===== src/rtl/cdb_broadcast_pkg.sv =====
// ---------------------------------------------------------------------------
// cdb_broadcast_pkg
//   Shared machine-wide constants and types for the result broadcast path:
//   superscalar width, functional-unit count and indices, physical register
//   tag width, the CDB entry record and a small index-wrapping helper.
// ---------------------------------------------------------------------------
package cdb_broadcast_pkg;

    localparam int SS_SIZE      = 2;    // CDB broadcast slots per cycle
    localparam int NUM_FU_TOTAL = 5;    // ALU0, ALU1, LD, MULT, BR
    localparam int NUM_PHYS_REG = 128;
    localparam int PHYS_TAG_W   = $clog2(NUM_PHYS_REG);
    localparam int XLEN         = 32;

    localparam int FU_ALU0_IDX  = 0;
    localparam int FU_ALU1_IDX  = 1;
    localparam int FU_LD_IDX    = 2;
    localparam int FU_MULT_IDX  = 3;
    localparam int FU_BR_IDX    = 4;

    // Physical register as seen on the CDB: {ready, tag}
    typedef logic [PHYS_TAG_W:0] phys_reg_t;

    typedef struct packed {
        logic [PHYS_TAG_W-1:0] tag;
        logic [XLEN-1:0]       value;
    } cdb_entry_t;

    // (idx + 1) mod modulus, for idx already in [0, modulus)
    function automatic int wrap_inc(input int idx, input int modulus);
        return (idx + 1 >= modulus) ? 0 : idx + 1;
    endfunction

endpackage


===== src/rtl/cdb_broadcast_if.sv =====
// ---------------------------------------------------------------------------
// cdb_broadcast_if
//   Bundle between the functional units / reservation station side and the
//   CDB broadcaster.
//   master : drives fu_done/fu_tag/fu_value and branch_not_taken, observes
//            the CDB slots, issue_stall and overflow_err.
//   slave  : the broadcaster (cdb_broadcast).
// ---------------------------------------------------------------------------
interface cdb_broadcast_if
    import cdb_broadcast_pkg::*;
#(
    parameter int NUM_FU = NUM_FU_TOTAL,
    parameter int CDB_W  = SS_SIZE,
    parameter int TAG_W  = PHYS_TAG_W,
    parameter int DATA_W = XLEN
);
    logic                               branch_not_taken;
    logic [NUM_FU-1:0]                  fu_done;
    logic [NUM_FU-1:0][TAG_W-1:0]       fu_tag;
    logic [NUM_FU-1:0][DATA_W-1:0]      fu_value;
    logic [CDB_W-1:0][TAG_W:0]          CDB_out;     // {ready, tag} per slot
    logic [CDB_W-1:0][DATA_W-1:0]       CDB_value;
    logic [CDB_W-1:0]                   CAM_en;
    logic [NUM_FU-1:0]                  issue_stall;
    logic                               overflow_err;

    modport master (
        output branch_not_taken, fu_done, fu_tag, fu_value,
        input  CDB_out, CDB_value, CAM_en, issue_stall, overflow_err
    );

    modport slave (
        input  branch_not_taken, fu_done, fu_tag, fu_value,
        output CDB_out, CDB_value, CAM_en, issue_stall, overflow_err
    );
endinterface


===== src/rtl/cdb_broadcast_fifo.sv =====
// ---------------------------------------------------------------------------
// cdb_fifo
//   Per-FU result FIFO.  Push and pop in the same cycle are accepted at any
//   occupancy (including full); a push into a full FIFO without a pop is
//   ignored.  flush_i empties the FIFO at the edge and overrides push/pop.
//   Ports: clk_i, rst_ni (async active-low), push_i, pop_i, flush_i,
//          din_i (entry to enqueue), head_o (oldest entry), empty_o, count_o.
// ---------------------------------------------------------------------------
module cdb_fifo
    import cdb_broadcast_pkg::*;
#(
    parameter int  BUF_DEPTH = 2,
    parameter type ENTRY_T   = cdb_entry_t
) (
    input  logic                       clk_i,
    input  logic                       rst_ni,
    input  logic                       push_i,
    input  logic                       pop_i,
    input  logic                       flush_i,
    input  ENTRY_T                     din_i,
    output ENTRY_T                     head_o,
    output logic                       empty_o,
    output logic [$clog2(BUF_DEPTH):0] count_o
);
    localparam int PTR_W = $clog2(BUF_DEPTH);
    localparam int CNT_W = PTR_W + 1;
    localparam logic [CNT_W-1:0] FULL_CNT = CNT_W'(BUF_DEPTH);

    ENTRY_T           mem_q [BUF_DEPTH];
    logic [PTR_W-1:0] wr_ptr_q, wr_ptr_d;
    logic [PTR_W-1:0] rd_ptr_q, rd_ptr_d;
    logic [CNT_W-1:0] count_q, count_d;
    logic             do_push, do_pop;

    assign do_pop  = pop_i & (count_q != '0);
    // A full FIFO can still take a push when its head leaves in the same cycle
    assign do_push = push_i & ((count_q != FULL_CNT) | do_pop);

    always_comb begin
        wr_ptr_d = wr_ptr_q;
        rd_ptr_d = rd_ptr_q;
        count_d  = count_q;
        if (flush_i) begin
            wr_ptr_d = '0;
            rd_ptr_d = '0;
            count_d  = '0;
        end else begin
            // Depth is a power of two, so pointers wrap naturally
            if (do_push) wr_ptr_d = wr_ptr_q + PTR_W'(1);
            if (do_pop)  rd_ptr_d = rd_ptr_q + PTR_W'(1);
            if (do_push && !do_pop)      count_d = count_q + CNT_W'(1);
            else if (!do_push && do_pop) count_d = count_q - CNT_W'(1);
        end
    end

    always_ff @(posedge clk_i or negedge rst_ni) begin
        if (!rst_ni) begin
            wr_ptr_q <= '0;
            rd_ptr_q <= '0;
            count_q  <= '0;
        end else begin
            wr_ptr_q <= wr_ptr_d;
            rd_ptr_q <= rd_ptr_d;
            count_q  <= count_d;
        end
    end

    // Storage carries no reset; the head is only consumed when count is non-zero
    always_ff @(posedge clk_i) begin
        if (do_push && !flush_i) mem_q[wr_ptr_q] <= din_i;
    end

    assign head_o  = mem_q[rd_ptr_q];
    assign empty_o = (count_q == '0);
    assign count_o = count_q;

endmodule


===== src/rtl/cdb_broadcast.sv =====
// ---------------------------------------------------------------------------
// cdb_broadcast
//   Collects functional-unit completions into one small FIFO per FU and
//   broadcasts up to CDB_W {tag,value} results per cycle on the CDB, picking
//   FUs in rotating priority starting at rr_ptr.  Drives issue_stall so the
//   RS stops issuing to an FU whose result buffer is about to fill, and a
//   sticky overflow_err if a result ever arrives at a full buffer.
//   Ports: clock, reset (async, active-low), bus (cdb_broadcast_if.slave).
//   Optional feature: define CDB_BYPASS_EN to let a result arriving at an
//   empty FIFO compete for a slot in the same cycle.
// ---------------------------------------------------------------------------
module cdb_broadcast
    import cdb_broadcast_pkg::*;
#(
    parameter int NUM_FU    = NUM_FU_TOTAL,
    parameter int CDB_W     = SS_SIZE,
    parameter int BUF_DEPTH = 2,
    parameter int TAG_W     = $clog2(NUM_PHYS_REG),
    parameter int DATA_W    = 32
) (
    input  logic           clock,
    input  logic           reset,
    cdb_broadcast_if.slave bus
);
    localparam int CNT_W = $clog2(BUF_DEPTH) + 1;
    localparam int RR_W  = (NUM_FU > 1) ? $clog2(NUM_FU) : 1;
    localparam logic [CNT_W-1:0] FULL_CNT = CNT_W'(BUF_DEPTH);
    localparam logic [CNT_W-1:0] NEAR_CNT = CNT_W'(BUF_DEPTH - 1);

    typedef struct packed {
        logic [TAG_W-1:0]  tag;
        logic [DATA_W-1:0] value;
    } entry_t;

    entry_t            incoming [NUM_FU];
    entry_t            head     [NUM_FU];
    entry_t            cand     [NUM_FU];
    logic [CNT_W-1:0]  count    [NUM_FU];
    logic [NUM_FU-1:0] empty, cand_vld, grant, pop, push, bypass, stall;
    entry_t            slot_ent [CDB_W];
    logic [CDB_W-1:0]  slot_vld;
    logic [RR_W-1:0]   rr_ptr_q, rr_ptr_d;
    logic              overflow_err_q, overflow_err_d;
    logic              flush;

    assign flush = bus.branch_not_taken;

    for (genvar i = 0; i < NUM_FU; i++) begin : g_fu
        assign incoming[i] = {bus.fu_tag[i], bus.fu_value[i]};

        cdb_fifo #(
            .BUF_DEPTH (BUF_DEPTH),
            .ENTRY_T   (entry_t)
        ) u_fifo (
            .clk_i   (clock),
            .rst_ni  (reset),
            .push_i  (push[i]),
            .pop_i   (pop[i]),
            .flush_i (flush),
            .din_i   (incoming[i]),
            .head_o  (head[i]),
            .empty_o (empty[i]),
            .count_o (count[i])
        );
    end

    // Arbitration candidates: the FIFO head, or with bypass the incoming
    // result of an FU whose FIFO is empty
    always_comb begin
        for (int i = 0; i < NUM_FU; i++) begin
            cand_vld[i] = ~empty[i];
            cand[i]     = head[i];
`ifdef CDB_BYPASS_EN
            if (empty[i] && bus.fu_done[i]) begin
                cand_vld[i] = 1'b1;
                cand[i]     = incoming[i];
            end
`endif
        end
    end

    // Rotating-priority selector: first CDB_W candidates in scan order from
    // rr_ptr get slots 0..CDB_W-1; the pointer moves past the last winner
    always_comb begin
        int n;
        int idx;
        grant    = '0;
        slot_vld = '0;
        rr_ptr_d = rr_ptr_q;
        for (int s = 0; s < CDB_W; s++) slot_ent[s] = '0;
        n = 0;
        for (int k = 0; k < NUM_FU; k++) begin
            idx = int'(rr_ptr_q) + k;
            if (idx >= NUM_FU) idx = idx - NUM_FU;
            if (!flush && cand_vld[idx] && n < CDB_W) begin
                grant[idx]    = 1'b1;
                slot_vld[n]   = 1'b1;
                slot_ent[n]   = cand[idx];
                rr_ptr_d      = RR_W'(wrap_inc(idx, NUM_FU));
                n             = n + 1;
            end
        end
    end

    always_comb begin
        overflow_err_d = overflow_err_q;
        for (int i = 0; i < NUM_FU; i++) begin
            // A grant to an empty FIFO can only be a bypassed result
            pop[i]    = grant[i] & ~empty[i];
            bypass[i] = grant[i] & empty[i];
            push[i]   = bus.fu_done[i] & ~flush & ~bypass[i]
                      & ((count[i] != FULL_CNT) | pop[i]);
            stall[i]  = (count[i] == FULL_CNT)
                      | ((count[i] == NEAR_CNT) & bus.fu_done[i] & ~pop[i]);
            if (bus.fu_done[i] && count[i] == FULL_CNT && !pop[i])
                overflow_err_d = 1'b1;
        end
    end

    always_ff @(posedge clock or negedge reset) begin
        if (!reset) begin
            rr_ptr_q       <= '0;
            overflow_err_q <= 1'b0;
        end else begin
            rr_ptr_q       <= rr_ptr_d;
            overflow_err_q <= overflow_err_d;
        end
    end

    // Unused slots carry all-zero entries, so the ready bit is just the valid
    for (genvar s = 0; s < CDB_W; s++) begin : g_slot
        assign bus.CAM_en[s]    = slot_vld[s];
        assign bus.CDB_out[s]   = {slot_vld[s], slot_ent[s].tag};
        assign bus.CDB_value[s] = slot_ent[s].value;
    end

    assign bus.issue_stall  = stall;
    assign bus.overflow_err = overflow_err_q;

endmodule

===== src/flat_wrapper.sv =====
// flat-port wrapper written by rule: the top's interface ports become plain ports
module cdb_broadcast_flat import cdb_broadcast_pkg::*;
#(
    parameter int NUM_FU    = NUM_FU_TOTAL,
    parameter int CDB_W     = SS_SIZE,
    parameter int BUF_DEPTH = 2,
    parameter int TAG_W     = $clog2(NUM_PHYS_REG),
    parameter int DATA_W    = 32
)
  (clock, reset, bus_branch_not_taken, bus_fu_done, bus_fu_tag, bus_fu_value, bus_CDB_out, bus_CDB_value, bus_CAM_en, bus_issue_stall, bus_overflow_err);
  cdb_broadcast_if #(.NUM_FU(NUM_FU), .CDB_W(CDB_W), .TAG_W(TAG_W), .DATA_W(DATA_W)) bus_i ();
  input  logic clock;
  input  logic reset;
  input wire logic [$bits(bus_i.branch_not_taken)-1:0] bus_branch_not_taken;
  input wire logic [$bits(bus_i.fu_done)-1:0] bus_fu_done;
  input wire logic [$bits(bus_i.fu_tag)-1:0] bus_fu_tag;
  input wire logic [$bits(bus_i.fu_value)-1:0] bus_fu_value;
  output wire logic [$bits(bus_i.CDB_out)-1:0] bus_CDB_out;
  output wire logic [$bits(bus_i.CDB_value)-1:0] bus_CDB_value;
  output wire logic [$bits(bus_i.CAM_en)-1:0] bus_CAM_en;
  output wire logic [$bits(bus_i.issue_stall)-1:0] bus_issue_stall;
  output wire logic [$bits(bus_i.overflow_err)-1:0] bus_overflow_err;
  assign bus_i.branch_not_taken = bus_branch_not_taken;
  assign bus_i.fu_done = bus_fu_done;
  assign bus_i.fu_tag = bus_fu_tag;
  assign bus_i.fu_value = bus_fu_value;
  assign bus_CDB_out = bus_i.CDB_out;
  assign bus_CDB_value = bus_i.CDB_value;
  assign bus_CAM_en = bus_i.CAM_en;
  assign bus_issue_stall = bus_i.issue_stall;
  assign bus_overflow_err = bus_i.overflow_err;
  cdb_broadcast #(.NUM_FU(NUM_FU), .CDB_W(CDB_W), .BUF_DEPTH(BUF_DEPTH), .TAG_W(TAG_W), .DATA_W(DATA_W)) u_core (.clock(clock), .reset(reset), .bus(bus_i));
endmodule

===== config.mk =====
export PLATFORM = ihp-sg13g2
export DESIGN_NAME = cdb_broadcast_flat
export DESIGN_NICKNAME = d
export VERILOG_FILES = /design/src/rtl/cdb_broadcast_pkg.sv /design/src/rtl/cdb_broadcast_if.sv /design/src/rtl/cdb_broadcast_fifo.sv /design/src/rtl/cdb_broadcast.sv /design/src/flat_wrapper.sv
export SDC_FILE = /design/constraint.sdc
export NUM_CORES = 1
export LEC_CHECK = 0
export ABC_AREA = 1
export BUFFER_PORTS_ARGS = -buffer_cell sg13g2_buf_4
export CAP_MARGIN = 10
export CORE_MARGIN = 17
export CORE_UTILIZATION = 40
export CTS_CLUSTER_SIZE = 4
export DETAILED_ROUTE_END_ITERATION = 10
export PLACE_DENSITY = 0.63
export SYNTH_ARGS = -nofsm -noshare
export SYNTH_HDL_FRONTEND = slang
export SYNTH_SLANG_ARGS = --single-unit

===== constraint.sdc =====
create_clock -name clock -period 7.4 [get_ports clock]
set_clock_uncertainty 0.1 [all_clocks]
set_input_delay 0.74 -clock clock [delete_from_list [all_inputs] [get_ports clock]]
set_output_delay 0.74 -clock clock [all_outputs]
set_load 0.005 [all_outputs]

===== ihp-sg13g2_excerpts/config.mk =====
# From ihp-sg13g2/config.mk (excerpt)
# The design's config.mk overrides what is set with ?=.
export DONT_USE_CELLS += \
sg13g2_lgcp_1 \
sg13g2_sighold \
sg13g2_slgcp_1 \
sg13g2_dfrbp_2
export IO_PLACER_V ?= Metal2
export IO_PLACER_H ?= Metal3
export CORE_MARGIN ?= 17.5
export PLACE_DENSITY ?= 0.65
export MIN_ROUTING_LAYER    ?= Metal2
export MAX_ROUTING_LAYER    ?= Metal5

===== ihp-sg13g2_excerpts/tech.lef =====
# From ihp-sg13g2/lef/sg13g2_tech.lef (excerpt)
LAYER Metal2
  TYPE ROUTING ;
  DIRECTION VERTICAL ;
  PITCH 0.48 ;
  WIDTH 0.20 ;
END Metal2
LAYER Metal3
  TYPE ROUTING ;
  DIRECTION HORIZONTAL ;
  PITCH 0.42 ;
  WIDTH 0.20 ;
END Metal3
LAYER Metal4
  TYPE ROUTING ;
  DIRECTION VERTICAL ;
  PITCH 0.48 ;
  WIDTH 0.20 ;
END Metal4
LAYER Metal5
  TYPE ROUTING ;
  DIRECTION HORIZONTAL ;
  PITCH 0.42 ;
  WIDTH 0.20 ;
END Metal5
# From ihp-sg13g2/lef/sg13g2_stdcell.lef (excerpt)
SITE CoreSite
  CLASS CORE ;
  SIZE 0.48 BY 3.78 ;
END CoreSite

===== ihp-sg13g2_excerpts/setRC.tcl =====
# From ihp-sg13g2/setRC.tcl (excerpt)
# kohm/um and pF/um, for estimates until the routed wires are extracted.
set_layer_rc -layer Metal2 -resistance 2.53519E-03 -capacitance 1.69121E-04
set_layer_rc -layer Metal3 -resistance 1.54329E-03 -capacitance 1.82832E-04
set_layer_rc -layer Metal4 -resistance 6.31424E-04 -capacitance 1.66454E-04
set_layer_rc -layer Metal5 -resistance 6.84051E-04 -capacitance 8.57431E-05
set_wire_rc -signal -resistance 2.07259E-03 -capacitance 1.73072E-04
set_wire_rc -clock -resistance 2.48603E-03 -capacitance 1.44812E-04

===== ihp-sg13g2_excerpts/cells.lib =====
/* Excerpt of the cell library that the flow read, with its values unchanged. It holds, for a
   selection of cell families, the type with the most instances after synthesis. Some cells of the
   worst setup path after layout are included. Some of that path's arcs have their delay table, in
   full. Further tables are examples, with their first few index points only. Other cells,
   attributes and tables are omitted. */
/* ihp-sg13g2/lib/sg13g2_stdcell_typ_1p20V_25C.lib */
library (sg13g2_stdcell_typ_1p20V_25C) {
  delay_model : table_lookup;
  capacitive_load_unit (1,pf);
  leakage_power_unit : "1pW";
  time_unit : "1ns";
  voltage_unit : "1V";
  input_threshold_pct_fall : 50;
  input_threshold_pct_rise : 50;
  nom_temperature : 25;
  nom_voltage : 1.2;
  output_threshold_pct_fall : 50;
  output_threshold_pct_rise : 50;
  slew_lower_threshold_pct_fall : 20;
  slew_lower_threshold_pct_rise : 20;
  slew_upper_threshold_pct_fall : 80;
  slew_upper_threshold_pct_rise : 80;
  operating_conditions (sg13g2_stdcell_typ_1p20V_25C) {
    process : 1;
    temperature : 25;
    voltage : 1.2;
  }
  power_lut_template (POWER_7x7ds1) {
    variable_1 : input_transition_time;
    variable_2 : total_output_net_capacitance;
  }
  lu_table_template (TIMING_DELAY_7x7ds1) {
    variable_1 : input_net_transition;
    variable_2 : total_output_net_capacitance;
  }
  cell (sg13g2_a21oi_1) {
    area : 9.072;
    cell_leakage_power : 114.477;
    pin (Y) {
      direction : "output";
      function : "!((A1*A2)+B1)";
    }
    pin (A1) {
      direction : "input";
      capacitance : 0.00301392;
    }
    pin (A2) {
      direction : "input";
      capacitance : 0.00304949;
    }
    pin (B1) {
      direction : "input";
      capacitance : 0.00287829;
    }
  }
  cell (sg13g2_buf_1) {
    area : 7.2576;
    pin (X) {
      direction : "output";
      function : "A";
      timing () {
        related_pin : "A";
        timing_sense : positive_unate;
        timing_type : combinational;
        cell_rise (TIMING_DELAY_7x7ds1) {
          index_1 ("0.0186, 0.0966, 0.174, 0.3294, 0.6408, 1.263, 2.5074");
          index_2 ("0.001, 0.0234, 0.039, 0.0648, 0.108, 0.18, 0.3");
          values ( \
            "0.0497009, 0.115315, 0.158891, 0.230819, 0.350969, 0.551218, 0.884669", \
            "0.0829743, 0.149228, 0.192875, 0.26469, 0.385024, 0.585176, 0.91895", \
            "0.103788, 0.170779, 0.214343, 0.286279, 0.406452, 0.606907, 0.940268", \
            "0.132908, 0.202704, 0.246186, 0.317797, 0.437829, 0.63809, 0.971759", \
            "0.172056, 0.249008, 0.292117, 0.363637, 0.483223, 0.683356, 1.01661", \
            "0.224761, 0.315172, 0.358203, 0.429152, 0.5489, 0.747993, 1.08054", \
            "0.295565, 0.406667, 0.45348, 0.525325, 0.64542, 0.845755, 1.1786" \
          );
        }
      }
    }
    pin (A) {
      direction : "input";
      capacitance : 0.00226339;
    }
  }
  cell (sg13g2_nand2_1) {
    area : 7.2576;
    cell_leakage_power : 81.2456;
    pin (Y) {
      direction : "output";
      function : "!(A*B)";
      internal_power () {
        related_pin : "B";
        rise_power (POWER_7x7ds1) {
          index_1 ("0.0186, 0.0966");
          index_2 ("0.001, 0.0234");
          values ( \
            "0.00191815, 0.00206323", \
            "0.00176814, 0.00192937" \
          );
        }
      }
    }
    pin (A) {
      direction : "input";
      capacitance : 0.00288593;
    }
    pin (B) {
      direction : "input";
      capacitance : 0.00297812;
    }
  }
  cell (sg13g2_nand3_1) {
    area : 9.072;
    pin (Y) {
      direction : "output";
      function : "!(A*B*C)";
      timing () {
        related_pin : "A";
        timing_sense : negative_unate;
        timing_type : combinational;
        cell_fall (TIMING_DELAY_7x7ds1) {
          index_1 ("0.0186, 0.0966, 0.174, 0.3294, 0.6408, 1.263, 2.5074");
          index_2 ("0.001, 0.0234, 0.039, 0.0648, 0.108, 0.18, 0.3");
          values ( \
            "0.0439296, 0.180243, 0.273306, 0.426913, 0.684112, 1.11264, 1.82685", \
            "0.0694206, 0.217081, 0.310674, 0.464647, 0.722055, 1.15111, 1.86538", \
            "0.0856332, 0.252329, 0.347774, 0.502035, 0.759518, 1.18809, 1.90242", \
            "0.108146, 0.311207, 0.416124, 0.575859, 0.834069, 1.2623, 1.97746", \
            "0.140848, 0.401689, 0.527262, 0.708536, 0.98259, 1.41476, 2.12781", \
            "0.187646, 0.531913, 0.692326, 0.915855, 1.23504, 1.70455, 2.43509", \
            "0.254861, 0.712685, 0.926169, 1.21319, 1.61689, 2.17871, 2.99382" \
          );
        }
      }
    }
    pin (A) {
      direction : "input";
      capacitance : 0.00287977;
    }
    pin (B) {
      direction : "input";
      capacitance : 0.00300949;
    }
    pin (C) {
      direction : "input";
      capacitance : 0.00297917;
    }
  }
  cell (sg13g2_nor2_2) {
    area : 10.8864;
    pin (Y) {
      direction : "output";
      function : "!(A+B)";
      timing () {
        related_pin : "B";
        timing_sense : negative_unate;
        timing_type : combinational;
        cell_rise (TIMING_DELAY_7x7ds1) {
          index_1 ("0.0186, 0.0966, 0.174, 0.3294, 0.6408, 1.263, 2.5074");
          index_2 ("0.001, 0.0234, 0.039, 0.0648, 0.108, 0.18, 0.3");
          values ( \
            "0.0310609, 0.0993172, 0.144975, 0.219761, 0.344584, 0.552478, 0.899323", \
            "0.0515849, 0.133242, 0.179925, 0.255235, 0.380412, 0.588677, 0.935714", \
            "0.062146, 0.161613, 0.212425, 0.289809, 0.415365, 0.623506, 0.970105", \
            "0.0767924, 0.204997, 0.266687, 0.354271, 0.486423, 0.696637, 1.04305", \
            "0.0960221, 0.26652, 0.346924, 0.456857, 0.612191, 0.839146, 1.19266", \
            "0.121341, 0.34647, 0.454533, 0.599503, 0.797765, 1.07213, 1.46405", \
            "0.153764, 0.45101, 0.594452, 0.790402, 1.05603, 1.41106, 1.90204" \
          );
        }
      }
    }
    pin (A) {
      direction : "input";
      capacitance : 0.00580332;
    }
    pin (B) {
      direction : "input";
      capacitance : 0.00560432;
    }
  }
  cell (sg13g2_o21ai_1) {
    area : 9.072;
    cell_leakage_power : 126.64;
    pin (Y) {
      direction : "output";
      function : "!((A1+A2)*B1)";
      internal_power () {
        related_pin : "B1";
        rise_power (POWER_7x7ds1) {
          index_1 ("0.0186, 0.0966, 0.174");
          index_2 ("0.001, 0.0234");
          values ( \
            "0.00172614, 0.00224959", \
            "0.00156982, 0.00200902", \
            "0.00172095, 0.00186158" \
          );
        }
      }
    }
    pin (A1) {
      direction : "input";
      capacitance : 0.00337155;
    }
    pin (A2) {
      direction : "input";
      capacitance : 0.0033406;
    }
    pin (B1) {
      direction : "input";
      capacitance : 0.00320963;
    }
  }
}

# The excerpt's cells in the synthesized netlist
# lib_cell count area_um2
set synth_cell_usage {}
lappend synth_cell_usage {o21ai_1 817 7411.8}
lappend synth_cell_usage {nand2_1 774 5617.4}
lappend synth_cell_usage {a21oi_1 423 3837.5}
lappend synth_cell_usage {buf_1 310 2249.9}
lappend synth_cell_usage {nand3_1 213 1932.3}
lappend synth_cell_usage {nor2_2 6 65.3}
lappend synth_cell_usage {{other types (28)} 1953 33996.0}
lappend synth_cell_usage {{all cells} 4496 55110.2}

# Cell delays on the worst setup path of the routed design
# Loads are pin plus wire capacitance. Wire resistance can move a delay away from a plain table lookup.
dict set report layout_path_start {
  kind {register to output}
  launch_clock_arrival_ns 0.3771
}
# lib_cell arc edge_in_out input_wire_delay_ns input_slew_ns output_load_pF arc_delay_ns t_out_ns
set layout_arcs {}
lappend layout_arcs {dfrbpq_1 CLK->Q rise->rise 0.0000 0.0198 0.0543 0.3065 0.6836}
lappend layout_arcs {nand2_2 B->Y rise->fall 0.0027 0.2246 0.0244 0.1487 0.8350}
lappend layout_arcs {nand2_2 A->Y fall->rise 0.0001 0.1057 0.0254 0.0895 0.9246}
lappend layout_arcs {buf_1 A->X rise->rise 0.0004 0.0778 0.0402 0.1878 1.1128}
lappend layout_arcs {inv_1 A->Y rise->fall 0.0003 0.1689 0.0379 0.1902 1.3032}
lappend layout_arcs {nor2_2 B->Y fall->rise 0.0003 0.1468 0.0342 0.1854 1.4888}
lappend layout_arcs {buf_1 A->X rise->rise 0.0003 0.1670 0.0468 0.2334 1.7225}
lappend layout_arcs {nor2_2 B->Y rise->fall 0.0008 0.1959 0.0165 0.0972 1.8205}
lappend layout_arcs {nand3_1 C->Y fall->rise 0.0002 0.0685 0.0036 0.0592 1.8799}
lappend layout_arcs {nor2b_1 B_N->Y rise->rise 0.0000 0.0435 0.0317 0.2614 2.1414}
lappend layout_arcs {a21oi_2 A2->Y rise->fall 0.0005 0.2713 0.0286 0.1856 2.3275}
lappend layout_arcs {nand4_1 A->Y fall->rise 0.0004 0.1276 0.0298 0.1665 2.4943}
lappend layout_arcs {nand3_1 A->Y rise->fall 0.0002 0.1442 0.0565 0.4374 2.9320}
lappend layout_arcs {nor2_1 B->Y fall->rise 0.0007 0.4785 0.0415 0.4645 3.3971}
lappend layout_arcs {buf_1 A->X rise->rise 0.0014 0.4088 0.0446 0.2725 3.6710}
lappend layout_arcs {buf_1 A->X rise->rise 0.0021 0.1882 0.0488 0.2431 3.9162}
lappend layout_arcs {buf_1 A->X rise->rise 0.0028 0.2038 0.0416 0.2267 4.1457}
lappend layout_arcs {nand2_1 A->Y rise->fall 0.0012 0.1751 0.0039 0.0832 4.2301}
lappend layout_arcs {nand4_1 A->Y fall->rise 0.0000 0.0678 0.0070 0.0631 4.2933}
lappend layout_arcs {buf_4 A->X rise->rise 0.0001 0.0688 0.0094 0.1046 4.3980}
dict set report layout_path_end {
  arrival_ns 4.3982
  required_time_ns 6.5600
  path_slack_ns 2.1618
}

==> summary.txt <==
Routing
  • Vias per Instance: ~6.3
  • Via count: 33.6k
  • Residual DRC count: 0
  • DRT Wirelength: 172000 microns
  • DR pass1 iterations: 5
  • First DRT Iteration DRCs: 2806
  • Detail Route Antenna Nets: 0
  • Routed len/inst: ~32 microns

Die
  • Die height: 405 microns
  • Core area: 136000 sq um
  • Core Rows: 97
  • Chip width: about 410 microns
  • TAP cells: 0
  • Die area: 164000 sq um
  • Initial Utilization: 0.406
  • IO Count: 291

Worst setup path
  • Cell depth of the worst flop-to-flop path: 23
  • Kind of critical path: register to output port
  • R2r endpoint: u_core.g_fu[2].u_fifo.mem_q[0][25]$_DFFE_PP_
  • Critical Path AT: 4.40 ns
  • R2R Setup Slk: between 2 and 3 ns
  • CP Launch Type: register
  • RR Startpoint: u_core.rr_ptr_q[2]$_DFFE_PN0P_
  • Req. time, crit path: 6.56 ns
  • Setup crit end kind: output port
  • Maximum fanout along the worst path: 8

STA
  • Pins over their slew limit: 0
  • Max-fanout violation count: 1
  • Fmax: 191 MHz
  • Endpoints failing hold: 0
  • RSZ-0062 raised after global routing: no
  • Max-Slew Margin vs Limit: 0.687
  • Worst-margin pin slew: 0.786 ns
  • Period Utilization, post-route: 0.708
  • Setup Viol. Count Final: 0
  • Final setup TNS: 0 ns
  • Hold slack final: 0.181 ns
  • Fin crit period: 5.24 ns

GRT
  • Pin count of the biggest net entering global routing: 17
  • Total GRT Usage: 0.132
  • Vias in the first global route: 31.9k
  • Initial antenna violation count: 0
  • Total global routing overflow: 0
  • First-pass GRT wire length: ~240000 microns

Final layout
  • Area grow syn2layout: 21.2%
  • Filler cell count: 8320
  • Finished Layout Cells: 5332
  • Non-Filler Cell Area, Final: between 60000 and 70000 sq um
  • Commonest non-fill, non-tap cell in the layout: o21ai_1
  • NumNets Final: between 5k and 6k
  • Layout cell share with drive strength beyond 1: 0.0881
  • Commonest cells after routing, fill and taps aside: 817 x o21ai_1, 774 x nand2_1, 463 x buf_1
  • Antenna diodes: 0

Clocking
  • Total CTS buffers: 121
  • CTS tree: built
  • Clock sink count: 414
  • Clk Latency, worst-skew pair: ~0.38 ns
  • Clock buffer depth: 3
  • CTS root buffer: buf_16
  • Post-CTS resize count: 0
  • Clock transition at the registers of the reported paths: 0.02 ns
  • Post-CTS Setup Inserts: 0
  • CTS H-tree lvls: 4
  • CTS hold repair buffers: 0

Yosys
  • Avg Cell Area, Syn: 12.3 sq um
  • Mapped Cells: 4496
  • Syn Std Cell Area: 55100 sq um
  • Distinct cells, synth: 34
  • Top FF cell, synth: dfrbpq_1
  • Register area share after synthesis: 0.368
  • Yosys reg bits: 414
  • Synth warnings: 1

Min path
  • Cell count of the worst hold path: 2
  • Hold Startpoint: u_core.g_fu[1].u_fifo.mem_q[1][29]$_DFFE_PP_
  • Hold Path End: u_core.g_fu[1].u_fifo.mem_q[1][29]$_DFFE_PP_
  • Min-delay worst type: register to register

Place
  • Buffers on Ports: 290
  • Dpl cells: around 5.2k
  • Final HPWL DP: approximately 140000 microns
  • Final GP Congestion: 0.651
  • Post-placement cell area: 61000 sq um

Status
  • Failing checks: fanout limit
  • Status: finished, violations left

Job
  • Max Cap Viol: 0
## registers in the layout, indices dropped and copies added (netlist names)
| signal | flops |
|---|---|
| u_core.g_fu.u_fifo.count_o | 10 |
| u_core.g_fu.u_fifo.wr_ptr_q | 5 |
| u_core.g_fu.u_fifo.rd_ptr_q | 5 |
| u_core.g_fu.u_fifo.mem_q | 390 |
| u_core.rr_ptr_q | 3 |
| u_core.bus.overflow_err | 1 |
## final cells by class
class	instances	area [sq um]	area share
Sequential cell	414	20300	0.304
Inverter	403	2250	0.0337
Clock inverter	1	7.26	0.000109
Clock buffer	129	5850	0.0876
Timing Repair Buffer	753	7570	0.113
Multi-Input combinational cell	3242	28000	0.419
Tie cell	390	2830	0.0424
## per-stage QoR
stage	setup WS, ns	util
final	2.16	0.492
after global routing	1.69	0.492
after CTS	2.22	0.492
after detailed placement	2.70	0.449
after global placement	2.93	0.449
after floorplan	4.38	-
## routing by layer
metal	wire length [microns]	track usage
Metal5	2230	0.00340
Metal4	17600	0.0163
Metal3	80000	0.226
Metal2	72100	0.289
## worst max-delay path by stage
stage,startpoint,end,cells after the start
after CTS,u_core.rr_ptr_q[2]$_DFFE_PN0P_,bus_CDB_value[54],19
after detailed placement,u_core.rr_ptr_q[2]$_DFFE_PN0P_,bus_CDB_value[54],19
after global placement,u_core.rr_ptr_q[2]$_DFFE_PN0P_,bus_CDB_value[50],23
after floorplan,bus_branch_not_taken,bus_CDB_value[10],17
after global routing,u_core.rr_ptr_q[2]$_DFFE_PN0P_,bus_CDB_value[53],19
final,u_core.rr_ptr_q[2]$_DFFE_PN0P_,bus_CDB_value[54],19
## critical path, stage by stage (launching register included)
cell      delay, ns
dfrbpq_1       0.31
nand2_2        0.15
nand2_2        0.09
buf_1          0.19
inv_1          0.19
nor2_2         0.19
buf_1          0.23
nor2_2         0.10
nand3_1        0.06
nor2b_1        0.26
a21oi_2        0.19
nand4_1        0.17
nand3_1        0.44
nor2_1         0.46
buf_1          0.27
buf_1          0.24
buf_1          0.23
nand2_1        0.08
nand4_1        0.06
buf_4          0.10
## Yosys cell counts, drive strengths merged, types with 2 or more instances
library cell / instances / area, sq um
nand2b: 420 / 3820
a21o: 6 / 76.2
nand3b: 4 / 50.8
o21ai: 817 / 7410
nor4: 2 / 21.8
a221oi: 48 / 697
nand4: 50 / 544
nor2b: 14 / 142
inv: 403 / 2250
nand2: 797 / 5870
dfrbpq: 414 / 20300
a21oi: 424 / 3850
a22oi: 59 / 640
nand3: 213 / 1930
xnor2: 6 / 87.1
nor3: 33 / 307
nor2: 347 / 2540
buf: 436 / 4550
## cell families (layout without fill, tap and decap cells)
group | count (synthesis) | count (layout) | synth area share
buffers and inverters | 839 | 1286 | 0.123
DFF | 414 | 414 | 0.368
muxes | 1 | 1 | 0.000329
other | 1 | 390 | 0.000132
AOI/OAI and AO/OA | 1354 | 1354 | 0.230
and+or+nand+nor | 1881 | 1881 | 0.276
xor gates and xnor gates | 6 | 6 | 0.00158
Power is left out: the tool's default activity adds up to more than one toggle a clock period on the data nets, which glitch-free logic cannot reach.
